--- src/rtl/viterbi_frame_scheduler_if.sv ---
// Frame-in / result-out handshake bundle between the frame scheduler and its neighbours.
interface viterbi_frame_scheduler_if #(
   parameter int unsigned IN_W  = 16,
   parameter int unsigned OUT_W = 8
);
   logic             in_valid;
   logic [IN_W-1:0]  in_data;
   logic             in_ready;
   logic             out_valid;
   logic [OUT_W-1:0] out_data;
   logic             out_err;
   logic             out_ready;

   modport master (
      output in_valid, in_data, out_ready,
      input  in_ready, out_valid, out_data, out_err
   );

   modport slave (
      input  in_valid, in_data, out_ready,
      output in_ready, out_valid, out_data, out_err
   );
endinterface

--- src/rtl/viterbi_frame_scheduler.sv ---
// Queues coded frames, runs them one at a time through a viterbi decoder and
// returns each decoded byte on a valid/ready port, with a watchdog for hung decodes.
module viterbi_frame_scheduler #(
   parameter int unsigned FIFO_DEPTH = 4,
   parameter int unsigned TIMEOUT    = 64,
   parameter int unsigned IN_W       = 16,
   parameter int unsigned OUT_W      = 8
) (
   input  logic                     clk,
   input  logic                     rst_n,
   viterbi_frame_scheduler_if.slave bus,
   output logic                     dec_en,
   output logic                     dec_rst,
   output logic [IN_W-1:0]          dec_data,
   input  logic [OUT_W-1:0]         dec_data_out,
   input  logic                     dec_done,
   output logic                     busy,
   output logic [15:0]              frame_cnt
);
   localparam int unsigned PTR_W = $clog2(FIFO_DEPTH);
   localparam int unsigned CNT_W = PTR_W + 1;
   localparam int unsigned TMR_W = $clog2(TIMEOUT);

   typedef enum logic [2:0] {
      S_IDLE,
      S_LOAD,
      S_KICK,
      S_WAIT,
      S_HOLD
   } state_t;

   state_t             state, state_d;
   logic [IN_W-1:0]    mem [FIFO_DEPTH];
   logic [PTR_W-1:0]   wr_ptr, rd_ptr;
   logic [CNT_W-1:0]   count, count_d;
   logic [TMR_W-1:0]   timer, timer_d;
   logic               done_q;
   logic               done_edge;
   logic               push, pop;

   logic               in_ready_q, in_ready_d;
   logic               out_valid_q, out_valid_d;
   logic [OUT_W-1:0]   out_data_q, out_data_d;
   logic               out_err_q, out_err_d;
   logic               dec_en_d, dec_rst_d, busy_d;
   logic [IN_W-1:0]    dec_data_d;
   logic [15:0]        frame_cnt_d;

   assign bus.in_ready  = in_ready_q;
   assign bus.out_valid = out_valid_q;
   assign bus.out_data  = out_data_q;
   assign bus.out_err   = out_err_q;

   assign push      = bus.in_valid & in_ready_q;
   assign done_edge = dec_done & ~done_q;

   // Frame storage; contents are don't-care while the slot is empty.
   always_ff @(posedge clk) begin
      if (push) begin
         mem[wr_ptr] <= bus.in_data;
      end
   end

   always_ff @(posedge clk or negedge rst_n) begin
      if (!rst_n) begin
         state       <= S_IDLE;
         wr_ptr      <= '0;
         rd_ptr      <= '0;
         count       <= '0;
         timer       <= '0;
         done_q      <= 1'b0;
         in_ready_q  <= 1'b1;
         out_valid_q <= 1'b0;
         out_data_q  <= '0;
         out_err_q   <= 1'b0;
         dec_en      <= 1'b0;
         dec_rst     <= 1'b0;
         dec_data    <= '0;
         busy        <= 1'b0;
         frame_cnt   <= '0;
      end else begin
         state       <= state_d;
         if (push) wr_ptr <= wr_ptr + PTR_W'(1);
         if (pop)  rd_ptr <= rd_ptr + PTR_W'(1);
         count       <= count_d;
         timer       <= timer_d;
         done_q      <= dec_done;
         in_ready_q  <= in_ready_d;
         out_valid_q <= out_valid_d;
         out_data_q  <= out_data_d;
         out_err_q   <= out_err_d;
         dec_en      <= dec_en_d;
         dec_rst     <= dec_rst_d;
         dec_data    <= dec_data_d;
         busy        <= busy_d;
         frame_cnt   <= frame_cnt_d;
      end
   end

   // Next-state and registered-output logic; a frame is popped only when it is loaded.
   always_comb begin
      state_d     = state;
      pop         = 1'b0;
      timer_d     = timer;
      dec_en_d    = dec_en;
      dec_rst_d   = 1'b0;
      dec_data_d  = dec_data;
      out_valid_d = out_valid_q;
      out_data_d  = out_data_q;
      out_err_d   = out_err_q;
      frame_cnt_d = frame_cnt;

      case (state)
         S_IDLE: begin
            if (count != '0) begin
               pop        = 1'b1;
               dec_data_d = mem[rd_ptr];
               state_d    = S_LOAD;
            end
         end
         S_LOAD: begin
            dec_rst_d = 1'b1;
            dec_en_d  = 1'b1;
            timer_d   = '0;
            state_d   = S_KICK;
         end
         S_KICK: begin
            state_d = S_WAIT;
         end
         S_WAIT: begin
            timer_d = timer + TMR_W'(1);
            // A done level carried over from KICK has no edge and is ignored.
            if (done_edge) begin
               out_data_d  = dec_data_out;
               out_err_d   = 1'b0;
               out_valid_d = 1'b1;
               dec_en_d    = 1'b0;
               state_d     = S_HOLD;
            end else if (timer == TMR_W'(TIMEOUT - 1)) begin
               out_data_d  = '0;
               out_err_d   = 1'b1;
               out_valid_d = 1'b1;
               dec_en_d    = 1'b0;
               state_d     = S_HOLD;
            end
         end
         S_HOLD: begin
            if (bus.out_ready) begin
               out_valid_d = 1'b0;
               frame_cnt_d = frame_cnt + 16'd1;
               if (count != '0) begin
                  pop        = 1'b1;
                  dec_data_d = mem[rd_ptr];
                  state_d    = S_LOAD;
               end else begin
                  state_d = S_IDLE;
               end
            end
         end
         default: begin
            state_d = S_IDLE;
         end
      endcase

      count_d = count;
      if (push && !pop) begin
         count_d = count + CNT_W'(1);
      end else if (pop && !push) begin
         count_d = count - CNT_W'(1);
      end

      in_ready_d = (count_d != CNT_W'(FIFO_DEPTH));
      busy_d     = (state_d != S_IDLE) || (count_d != '0);
   end
endmodule

--- src/flat_wrapper.sv ---
// flat-port wrapper written by rule: the top's interface ports become plain ports
module viterbi_frame_scheduler_flat 
#(
   parameter int unsigned FIFO_DEPTH = 4,
   parameter int unsigned TIMEOUT    = 64,
   parameter int unsigned IN_W       = 16,
   parameter int unsigned OUT_W      = 8
)
  (clk, rst_n, dec_en, dec_rst, dec_data, dec_data_out, dec_done, busy, frame_cnt, bus_in_valid, bus_in_data, bus_out_ready, bus_in_ready, bus_out_valid, bus_out_data, bus_out_err);
  viterbi_frame_scheduler_if #(.IN_W(IN_W), .OUT_W(OUT_W)) bus_i ();
  input  logic clk;
  input  logic rst_n;
  output logic dec_en;
  output logic dec_rst;
  output logic [IN_W-1:0] dec_data;
  input  logic [OUT_W-1:0] dec_data_out;
  input  logic dec_done;
  output logic busy;
  output logic [15:0] frame_cnt;
  input wire logic [$bits(bus_i.in_valid)-1:0] bus_in_valid;
  input wire logic [$bits(bus_i.in_data)-1:0] bus_in_data;
  input wire logic [$bits(bus_i.out_ready)-1:0] bus_out_ready;
  output wire logic [$bits(bus_i.in_ready)-1:0] bus_in_ready;
  output wire logic [$bits(bus_i.out_valid)-1:0] bus_out_valid;
  output wire logic [$bits(bus_i.out_data)-1:0] bus_out_data;
  output wire logic [$bits(bus_i.out_err)-1:0] bus_out_err;
  assign bus_i.in_valid = bus_in_valid;
  assign bus_i.in_data = bus_in_data;
  assign bus_i.out_ready = bus_out_ready;
  assign bus_in_ready = bus_i.in_ready;
  assign bus_out_valid = bus_i.out_valid;
  assign bus_out_data = bus_i.out_data;
  assign bus_out_err = bus_i.out_err;
  viterbi_frame_scheduler #(.FIFO_DEPTH(FIFO_DEPTH), .TIMEOUT(TIMEOUT), .IN_W(IN_W), .OUT_W(OUT_W)) u_core (.clk(clk), .rst_n(rst_n), .bus(bus_i), .dec_en(dec_en), .dec_rst(dec_rst), .dec_data(dec_data), .dec_data_out(dec_data_out), .dec_done(dec_done), .busy(busy), .frame_cnt(frame_cnt));
endmodule
--- config.mk ---
export PLATFORM = asap7
export DESIGN_NAME = viterbi_frame_scheduler_flat
export DESIGN_NICKNAME = d
export VERILOG_FILES = /design/src/rtl/viterbi_frame_scheduler_if.sv /design/src/rtl/viterbi_frame_scheduler.sv /design/src/flat_wrapper.sv
export SDC_FILE = /design/constraint.sdc
export NUM_CORES = 1
export LEC_CHECK = 0
export BUFFER_PORTS_ARGS = -buffer_cell BUFx4_ASAP7_75t_R
export CORE_ASPECT_RATIO = 1.5
export CORE_MARGIN = 1
export CORE_UTILIZATION = 45
export CORNER = TC
export DETAILED_ROUTE_END_ITERATION = 10
export GPL_ROUTABILITY_DRIVEN = 0
export PLACE_DENSITY = 0.74
export SKIP_LAST_GASP = 1
export SYNTH_ARGS = -nofsm -noshare
export SYNTH_HDL_FRONTEND = slang
export SYNTH_SLANG_ARGS = --single-unit
--- constraint.sdc ---
# times in ps, capacitances in fF
create_clock -name clk -period 351 [get_ports clk]
set_input_delay 70.2 -clock clk [delete_from_list [all_inputs] [get_ports clk]]
set_output_delay 70.2 -clock clk [all_outputs]
set_load 3 [all_outputs]
==> results of run 1 <==
worst min-delay path by stage:
stage / cells after the start / start / to
5_1_grt: 2 / dec_data_out[7] / u_core.bus.out_data[7]
4_1_cts: 2 / dec_data_out[7] / u_core.bus.out_data[7]
6_report: 1 / rst_n / u_core.frame_cnt[14]
3_5_place_dp: 1 / u_core.bus.out_valid / u_core.bus.out_valid
3_3_place_gp: 1 / u_core.bus.out_valid / u_core.bus.out_valid
2_1_floorplan: 0 / rst_n / u_core.bus.in_ready
cells in the final DEF (no fill, tap or decap), drive strengths merged, types with 12 or more instances in the layout:
cell       instances
BUF              107
INV              101
DFFHQN            64
DFFASRHQN         63
TIEHI             63
NAND2             57
AO21              55
NOR2              51
OA21              36
OA211             35
OR3               24
XNOR2             21
OR4               12
cell families after synthesis:
| family | synth area share |
|---|---|
| other cells | 0.000522 |
| flops | 0.507 |
| xor+xnor | 0.0403 |
| simple gates | 0.190 |
| buf+inv | 0.0797 |
| compound gates | 0.182 |
per-stage QoR:
step | util | hold slack [ps]
floorplan | - | 43.5
global placement | 0.527 | 57.4
detailed placement | 0.527 | 57.6
CTS | 0.563 | 14.1
global route | 0.563 | 9.82
finish | 0.563 | 8.51
report_power, final:
part / switching, mW / total, mW / internal [mW]
Sequential: 0.139 / 0.873 / 0.734
Combinational: 0.453 / 0.956 / 0.503
Clock: 0.196 / 0.513 / 0.318
Total: 0.788 / 2.34 / 1.55
cells in the mapped netlist, types with 4 or more instances:
master	n
OA21x2	36
OA211x2	35
INVx1	94
OR2x2	4
DFFHQNx1	64
OR5x1	5
OR4x1	11
XNOR2x2	20
AND2x2	7
BUFx2	30
AO22x1	8
NAND2x1	57
AOI21x1	4
OAI21x1	9
NOR2x1	51
OR3x1	24
AO21x1	55
DFFASRHQNx1	63
AND3x1	9
flip-flops by register name, summed over array words and instances, names as in the netlist:
name and cells:
u_core.mem 64, u_core.dec_data 16, u_core.frame_cnt 16, u_core.bus.out_data 8, u_core.timer 6, u_core.count 3, u_core.state 3, u_core.rd_ptr 2
u_core.wr_ptr 2, u_core.bus.in_ready 1, u_core.bus.out_err 1, u_core.bus.out_valid 1, u_core.busy 1, u_core.dec_en 1, u_core.dec_rst 1, u_core.done_q 1
area by class of cell:
class                   instances  share of cell area
tie cells                      63              0.0268
clock inverters                10              0.0158
repair buffers                 85              0.0833
clock buffers                  22              0.0487
well taps                     122              0.0346
flip-flops and latches        127               0.414
inverters                      94              0.0400
multi-input cells             344               0.337
critical path, delay by kind of cell, from the launching register on:
| family | cells | cell delay (ps) |
|---|---|---|
| and+or+nand+nor | 3 | 120 |
| AOI/OAI and AO/OA | 1 | 46 |
| buffers and inverters | 2 | 54 |
| DFF | 1 | 69 |
routing by layer:
metal	track usage	wire length, um	vias up
M1	-	-	2154
M2	0.152	538	2982
M3	0.169	805	213
M4	0.0236	97	57
M5	0.0254	56	0
M6	0	0	0
M7	0	0	-
==> run_results.csv, run 1 <==
group,metric,value,unit
cells_and_area,multi_input_area,34.6,um^2
clock_tree,cts_tree,"done",
clock_tree,ctsHoldBuffers,1,
worst_setup_path,critical_path_required,412,ps
timing,slew_violations,0,
synth,ys_seq_elements,127,
die,die_height,18.7,um
placed_design,hpwl,1080,um
power,powerDensity,22800,nW/um^2
clock_tree,clk_latency,84,ps
route,via_per_inst,6.24,
clock_tree,cts_made_buffers,17,
worst_setup_path,endpoint_kind,"register",
global_route,grt_overflow,0,
route,wl_per_cell,1.73,um
placed_design,port_buffers,74,
power,leakagePower,75.6,nW
run,maxCapViolations,0,
route,remaining_drc_errors,0,
clock_tree,root_buffer,"BUFx4",
timing,slew_headroom,0.482,
cells_and_area,drive_above_1_share,0.297,
clock_tree,ctsResizeCount,0,
timing,rsz0062_at_grt,"no",
synth,ys_async_sr_fraction,0.496,
worst_setup_path,r2r-start,"u_core.state[1]",
synth,syn_area_per_cell,0.140,um^2
clock_tree,clock-sinks,127,
synth,synth_top_area_frac,0.285,
global_route,grt.total_usage,0.0763,
timing,fmax,3.19,GHz
cells_and_area,fin_cells,867,
synth,synthesis.area,83.8,um^2
worst_setup_path,worst-r2r-setup-slack,38,ps
timing,setup_ws,38.0,ps
global_route,grt_max_degree,64,
route,drt_iter0_markers,98,
worst_setup_path,worstRegToRegCells,6,
route,dr.pass1.iters,3,
clock_tree,h-tree-depth,4,
synth,syn_inst,599,
timing,fin_crit_sh,0.892,
die,core.rowCount,61,
cells_and_area,area_growth,22.5,%
worst_setup_path,slowest_stage,"DFFASRHQNx1",
route,vias,5406,
route,wl,1500,um
worst_setup_path,path_cells,"BUFx3 -> INVx1 -> AND5x1 -> AOI21x1 -> NAND2x1 -> OR5x1",
worst_setup_path,cp-endpoint,"u_core.busy",
route,ant_nets,0,
cells_and_area,nNetsFinal,761,
synth,ys_warn_count,1,
die,start_util,0.460,
timing,final_hold_viol_count,0,
power,power,2.34,mW
placed_design,place_worst_setup_slack,44.4,ps
worst_setup_path,r2r_end,"u_core.busy",
outcome,outcome,"finished clean",
global_route,grt_pass1_wl,2480,um
worst_setup_path,critPathMaxFanout,10,
die,ios,75,
global_route,grt_pass1_vias,5279,
die,core_area,182,um^2
die,die-area,246,um^2
power,irDropWorstVdd,9.65,mV
timing,setup_violations,0,
clock_tree,cts_setup_buffers,0,
cells_and_area,seq_area,42.5,um^2
timing,fin_skew,6.68,ps
cells_and_area,design_area,103,um^2
cells_and_area,fillers,895,
hold_path,min_path_type,"in2async",
timing,tightest_slew,166,ps
cells_and_area,n_antenna_cell,0,
worst_setup_path,critPathArrivalTime,374,ps
worst_setup_path,startpoint_type,"register",
placed_design,post_dp_cell_area,96.0,um^2
worst_setup_path,criticalPathCategory,"reg2reg",
placed_design,numPlacedInstances,834,
clock_tree,clk_pin_slew,15,ps
synth,ys.flop_type,"DFFHQNx1",
timing,finalCriticalPeriod,313,ps
synth,synth.distinct_cells,30,
worst_setup_path,cp_slowest_stage_delay,69,ps
synth,yosysSeqAreaShare,0.507,
clock_tree,cts_buffer_depth,2,
die,die_x,13.1,um
timing,fin_tns_setup,0,ps
synth,yosys-top-cells-area,"DFFASRHQNx1 28%, DFFHQNx1 22%, NAND2x1 5.9%, AO21x1 5.7%, NOR2x1 5.3%",
synth,yosysTopAreaCell,"DFFASRHQNx1",
worst_setup_path,crit_path_start,"u_core.state[1]",
Note: power is estimated with default switching activity, not from simulation.
==> run 2: changes to the inputs <==
==> constraint.sdc (replaced) <==
# times in ps, capacitances in fF
create_clock -name clk -period 351 [get_ports clk]
set_input_delay 17.55 -clock clk [delete_from_list [all_inputs] [get_ports clk]]
set_output_delay 17.55 -clock clk [all_outputs]
set_load 3 [all_outputs]
==> run_results.csv, run 2 (synthesis gave the netlist of run 1 again) <==
group,metric,value,unit
worst_setup_path,startpoint_type,"register",
die,die_x,13.1,um
worst_setup_path,worstRegToRegCells,6,
die,core.rowCount,61,
cells_and_area,final_common_cell,"INVx1",
worst_setup_path,endpoint_kind,"register",
hold_path,min_path_type,"in2reg",
cells_and_area,nNetsFinal,836,
clock_tree,root_buffer,"BUFx4",
cells_and_area,top_register,"u_core.mem",
worst_setup_path,critPathMaxFanout,20,
die,ios,75,
clock_tree,cts_made_buffers,17,
worst_setup_path,slowest_stage,"DFFASRHQNx1",
cells_and_area,area_growth,28.4,%
worst_setup_path,path_cells,"OA211x2 -> AND2x4 -> BUFx3 -> AND3x1 -> AO21x1 -> XNOR2x2",
cells_and_area,reg_top3,"u_core.mem x64, u_core.dec_data x16, u_core.frame_cnt x16",
outcome,outcome,"finished clean",
timing,tightest_slew,114,ps
cells_and_area,final_util,0.590,
global_route,grt.total_usage,0.0770,
global_route,grt_overflow,0,
timing,fmax,3.27,GHz
cells_and_area,n_antenna_cell,0,
route,wl_per_cell,1.60,um
cells_and_area,drive_above_1_share,0.360,
run,maxCapViolations,0,
clock_tree,clock-sinks,127,
timing,rsz0062_at_grt,"no",
placed_design,hpwl,1070,um
placed_design,port_buffers,74,
die,core_area,182,um^2
route,dr.pass1.iters,3,
route,via_per_inst,6.13,
worst_setup_path,critPathArrivalTime,368,ps
hold_path,hold_depth,4,
route,vias,5768,
timing,final_hold_viol_count,0,
worst_setup_path,cp_slowest_stage_delay,87,ps
worst_setup_path,criticalPathCategory,"reg2reg",
clock_tree,cts_tree,"done",
clock_tree,h-tree-depth,4,
route,wl,1510,um
global_route,grt_pass1_vias,5632,
power,leakagePower,80.9,nW
die,die-area,246,um^2
clock_tree,clk_latency,84,ps
global_route,grt_pass1_wl,2530,um
cells_and_area,fillers,916,
cells_and_area,mostFrequentLayoutCells,"94 x INVx1, 75 x BUFx4, 74 x BUFx2",
clock_tree,cts_buffer_depth,2,
global_route,grt_max_degree,63,
route,remaining_drc_errors,0,
timing,setup_violations,0,
timing,fin_tns_setup,0,ps
clock_tree,clk_pin_slew,17,ps
die,die_height,18.7,um
route,ant_nets,0,
timing,slew_violations,0,
route,drt_iter0_markers,124,
timing,slew_headroom,0.643,
worst_setup_path,critical_path_required,413,ps
power,powerDensity,22000,nW/um^2
timing,fin_skew,6.10,ps
timing,fin_crit_sh,0.872,
timing,finalCriticalPeriod,306,ps
power,irDropWorstVdd,9.60,mV
die,start_util,0.460,
cells_and_area,largest_reg_flops,64,
==> run 2: final timing paths <==
| path | start | end | slack [ps] |
|---|---|---|---|
| max | u_core.state[2] | u_core.count[1] | 45 |
| min | bus_in_data[3] | u_core.mem[0][3] | 2 |
| max reg2reg | u_core.state[2] | u_core.count[1] | 45 |
| min reg2reg | u_core.bus.out_valid | u_core.bus.out_valid | 57 |
| max in group asynchronous | rst_n | u_core.dec_data[5] | 282 |
| min in group asynchronous | rst_n | u_core.bus.in_ready | 9 |
==> run 2: layout make-up <==
class	instances	area, um^2	area share
clock buffer	22	5.23	0.0486
multi-input combinational	344	34.6	0.321
sequential	127	42.5	0.395
clock inverter	9	0.758	0.00705
tap	122	3.56	0.0331
inverter	94	4.11	0.0382
tie	63	2.76	0.0256
timing repair buffer	160	14.1	0.131
==> run 2: power by group <==
group	leakage, nW	switching, mW	internal (mW)
Clock	8.90	0.182	0.329
Sequential	25.9	0.137	0.735
Combinational	46.1	0.462	0.529
Total	80.9	0.781	1.59
==> run 2: per-layer routing <==
layer	global-route usage	wire (um)	part of all wire	up-vias
M7	0	0	0	-
M6	0	0	0	0
M5	0.0211	44	0.029	0
M4	0.0212	104	0.069	58
M3	0.171	822	0.55	280
M2	0.160	536	0.36	3127
M1	-	-	-	2303
==> run 2: stage by stage <==
step | std cells | power, mW | cell area, um^2 | hold slack [ps] | setup WS (ps)
2_1_floorplan | 661 | 1.67 | 86.5 | -9.12 | 59.1
3_3_place_gp | 835 | 1.82 | 96.1 | 33.0 | 53.0
3_5_place_dp | 835 | 1.84 | 96.1 | 33.2 | 45.3
4_1_cts | 938 | 2.38 | 107 | 0.243 | 44.1
5_1_grt | 941 | 2.45 | 108 | -0.128 | 34.0
6_report | 941 | 2.37 | 108 | 1.88 | 44.9
==> run 2: critical path, delay by kind of cell, from the launching register on <==
family,cells,cell delay (ps)
xor gates and xnor gates,1,28
AOI/OAI and AO/OA,2,80
and+or+nand+nor,2,52
DFF,1,87
buffers and inverters,1,34
==> run 2: repair_timing <==
action,in CTS,in global routing
hold buffers,72,3
setup buffers,0,0
hold endpoints to repair,139,3
==> run 3: changes to the inputs <==
- CTS_BUF_LIST: not set -> BUFx16f_ASAP7_75t_R
- SETUP_SLACK_MARGIN: not set -> 20.0
==> run_results.csv, run 3 (synthesis gave the netlist of run 1 again) <==
group,metric,value,unit
clock_tree,h-tree-depth,4,
clock_tree,cts_made_buffers,17,
cells_and_area,reg_top3,"u_core.mem x64, u_core.dec_data x16, u_core.frame_cnt x16",
die,die_height,18.7,um
global_route,grt.total_usage,0.0758,
clock_tree,clk_pin_slew,11,ps
global_route,grt_overflow,0,
power,seqPwrFrac,0.355,
route,wl_per_cell,1.65,um
cells_and_area,largest_reg_flops,64,
global_route,grt_most_used_layer,"M3",
die,die-area,246,um^2
worst_setup_path,critPathArrivalTime,342,ps
route,ant_nets,0,
power,clockPowerShare,0.254,
timing,fin_skew,5.33,ps
global_route,grt_max_degree,64,
outcome,outcome,"finished clean",
power,leakagePower,80.3,nW
timing,tightest_slew,175,ps
power,power,2.46,mW
cells_and_area,mostFrequentLayoutCells,"94 x INVx1, 74 x BUFx4, 64 x DFFHQNx1",
worst_setup_path,cp_slowest_stage_delay,78,ps
timing,fin_tns_setup,0,ps
die,core_area,182,um^2
global_route,grt_pass1_wl,2470,um
timing,fmax,3.28,GHz
worst_setup_path,startpoint_type,"register",
global_route,use_m3,0.164,
worst_setup_path,path_cells,"OA211x2 -> AND2x4 -> BUFx3 -> AND3x1 -> AO21x1 -> XNOR2x2",
timing,slew_headroom,0.453,
die,die_x,13.1,um
timing,finalCriticalPeriod,305,ps
placed_design,numPlacedInstances,835,
placed_design,hpwl,1070,um
route,remaining_drc_errors,0,
run,maxCapViolations,0,
cells_and_area,nNetsFinal,790,
clock_tree,clock-sinks,127,
worst_setup_path,critical_path_required,388,ps
worst_setup_path,critPathMaxFanout,20,
cells_and_area,final_util,0.580,
worst_setup_path,slowest_stage,"DFFASRHQNx1",
worst_setup_path,criticalPathCategory,"reg2reg",
clock_tree,cts_setup_buffers,0,
worst_setup_path,crit_family,"compound AO/OA/AOI/OAI gates",
cells_and_area,area_growth,26.1,%
route,vias,5556,
timing,slew_violations,0,
die,core.rowCount,61,
timing,setup_violations,0,
hold_path,min_path_type,"in2reg",
timing,final_hold_viol_count,0,
power,irDropWorstVdd,10.7,mV
die,start_util,0.460,
cells_and_area,fin_cells,895,
cells_and_area,n_antenna_cell,0,
global_route,use_m4,0.0208,
die,ios,75,
route,wl,1480,um
cells_and_area,drive_above_1_share,0.322,
clock_tree,root_buffer,"BUFx16f",
power,p_int,1.66,mW
route,dr.pass1.iters,2,
cells_and_area,final_common_cell,"INVx1",
clock_tree,cts_buffer_depth,2,
worst_setup_path,path_buf_inv,1,
clock_tree,ctsResizeCount,0,
power,power_switching,800,uW
route,via_per_inst,6.21,
power,powerDensity,23300,nW/um^2
cells_and_area,top_register,"u_core.mem",
clock_tree,clk_latency,58,ps
power,p_sw_frac,0.325,
global_route,grt_pass1_vias,5394,
worst_setup_path,endpoint_kind,"register",
global_route,m2_usage,0.159,
timing,rsz0062_at_grt,"no",
timing,fin_crit_sh,0.869,
placed_design,port_buffers,74,
clock_tree,ctsHoldBuffers,28,
route,drt_iter0_markers,124,
power,power_frac_comb,0.391,
clock_tree,cts_tree,"done",
-- run 3: changes by cell type in the layout (fill, tap and decap cells not counted) --
cell     delta
BUFx24      -4
BUFx8       -1
INVx2       +1
BUFx10     -16
BUFx4       -1
BUFx16f    +21
BUFx2      -45
BUFx4f      -1
-- run 3: worst reg2reg max path, stage delays in order (launching register included) --
cell and delay, ps:
DFFASRHQNx1 78, OA211x2 67, AND2x4 28, BUFx3 34, AND3x1 26, AO21x1 23, XNOR2x2 28
-- run 3: layer usage --
| layer | part of all wire | routed length [um] |
|---|---|---|
| M6 | 0 | 0 |
| M7 | 0 | 0 |
| M4 | 0.059 | 88 |
| M5 | 0.037 | 54 |
| M3 | 0.54 | 798 |
| M2 | 0.36 | 538 |
-- run 3: final cells by class --
type,count,area [um^2]
well taps,122,3.56
clock inverters,10,0.816
repair buffers,114,10.6
fillers,878,76.6
inverters,94,4.11
multi-input cells,344,34.6
flip-flops and latches,127,42.5
tie cells,63,2.76
clock buffers,21,6.74
-- run 3: stage by stage --
step | instance area (um^2) | hold WS, ps | setup slack (ps)
3_3_place_gp | 96.1 | 33.0 | 53.0
6_report | 106 | 5.85 | 45.9
3_5_place_dp | 96.1 | 33.2 | 45.3
2_1_floorplan | 86.5 | -9.12 | 59.1
4_1_cts | 106 | 3.65 | 44.4
5_1_grt | 106 | 2.89 | 32.0
-- run 3: power groups by stage --
| stage | Sequential [mW] | Combinational, mW | Clock [mW] |
|---|---|---|---|
| 6_report | 0.874 | 0.963 | 0.626 |
| 5_1_grt | 0.886 | 1.01 | 0.649 |
| 4_1_cts | 0.875 | 0.968 | 0.632 |
| 3_5_place_dp | 0.884 | 0.958 | 0 |
| 3_3_place_gp | 0.878 | 0.944 | 0 |
| 2_1_floorplan | 0.857 | 0.813 | 0 |
-- run 3: path summary, 6_finish.rpt --
kind	cells past startpoint	endpoint	startpoint	slack, ps
setup / recovery	6	u_core.count[1]	u_core.state[0]	46
hold / removal	3	u_core.bus.out_data[7]	dec_data_out[7]	6
setup reg to reg	6	u_core.count[1]	u_core.state[0]	46
hold reg to reg	1	u_core.bus.out_valid	u_core.bus.out_valid	57
max in group asynchronous	3	u_core.bus.in_ready	rst_n	264
min in group asynchronous	3	u_core.frame_cnt[14]	rst_n	8
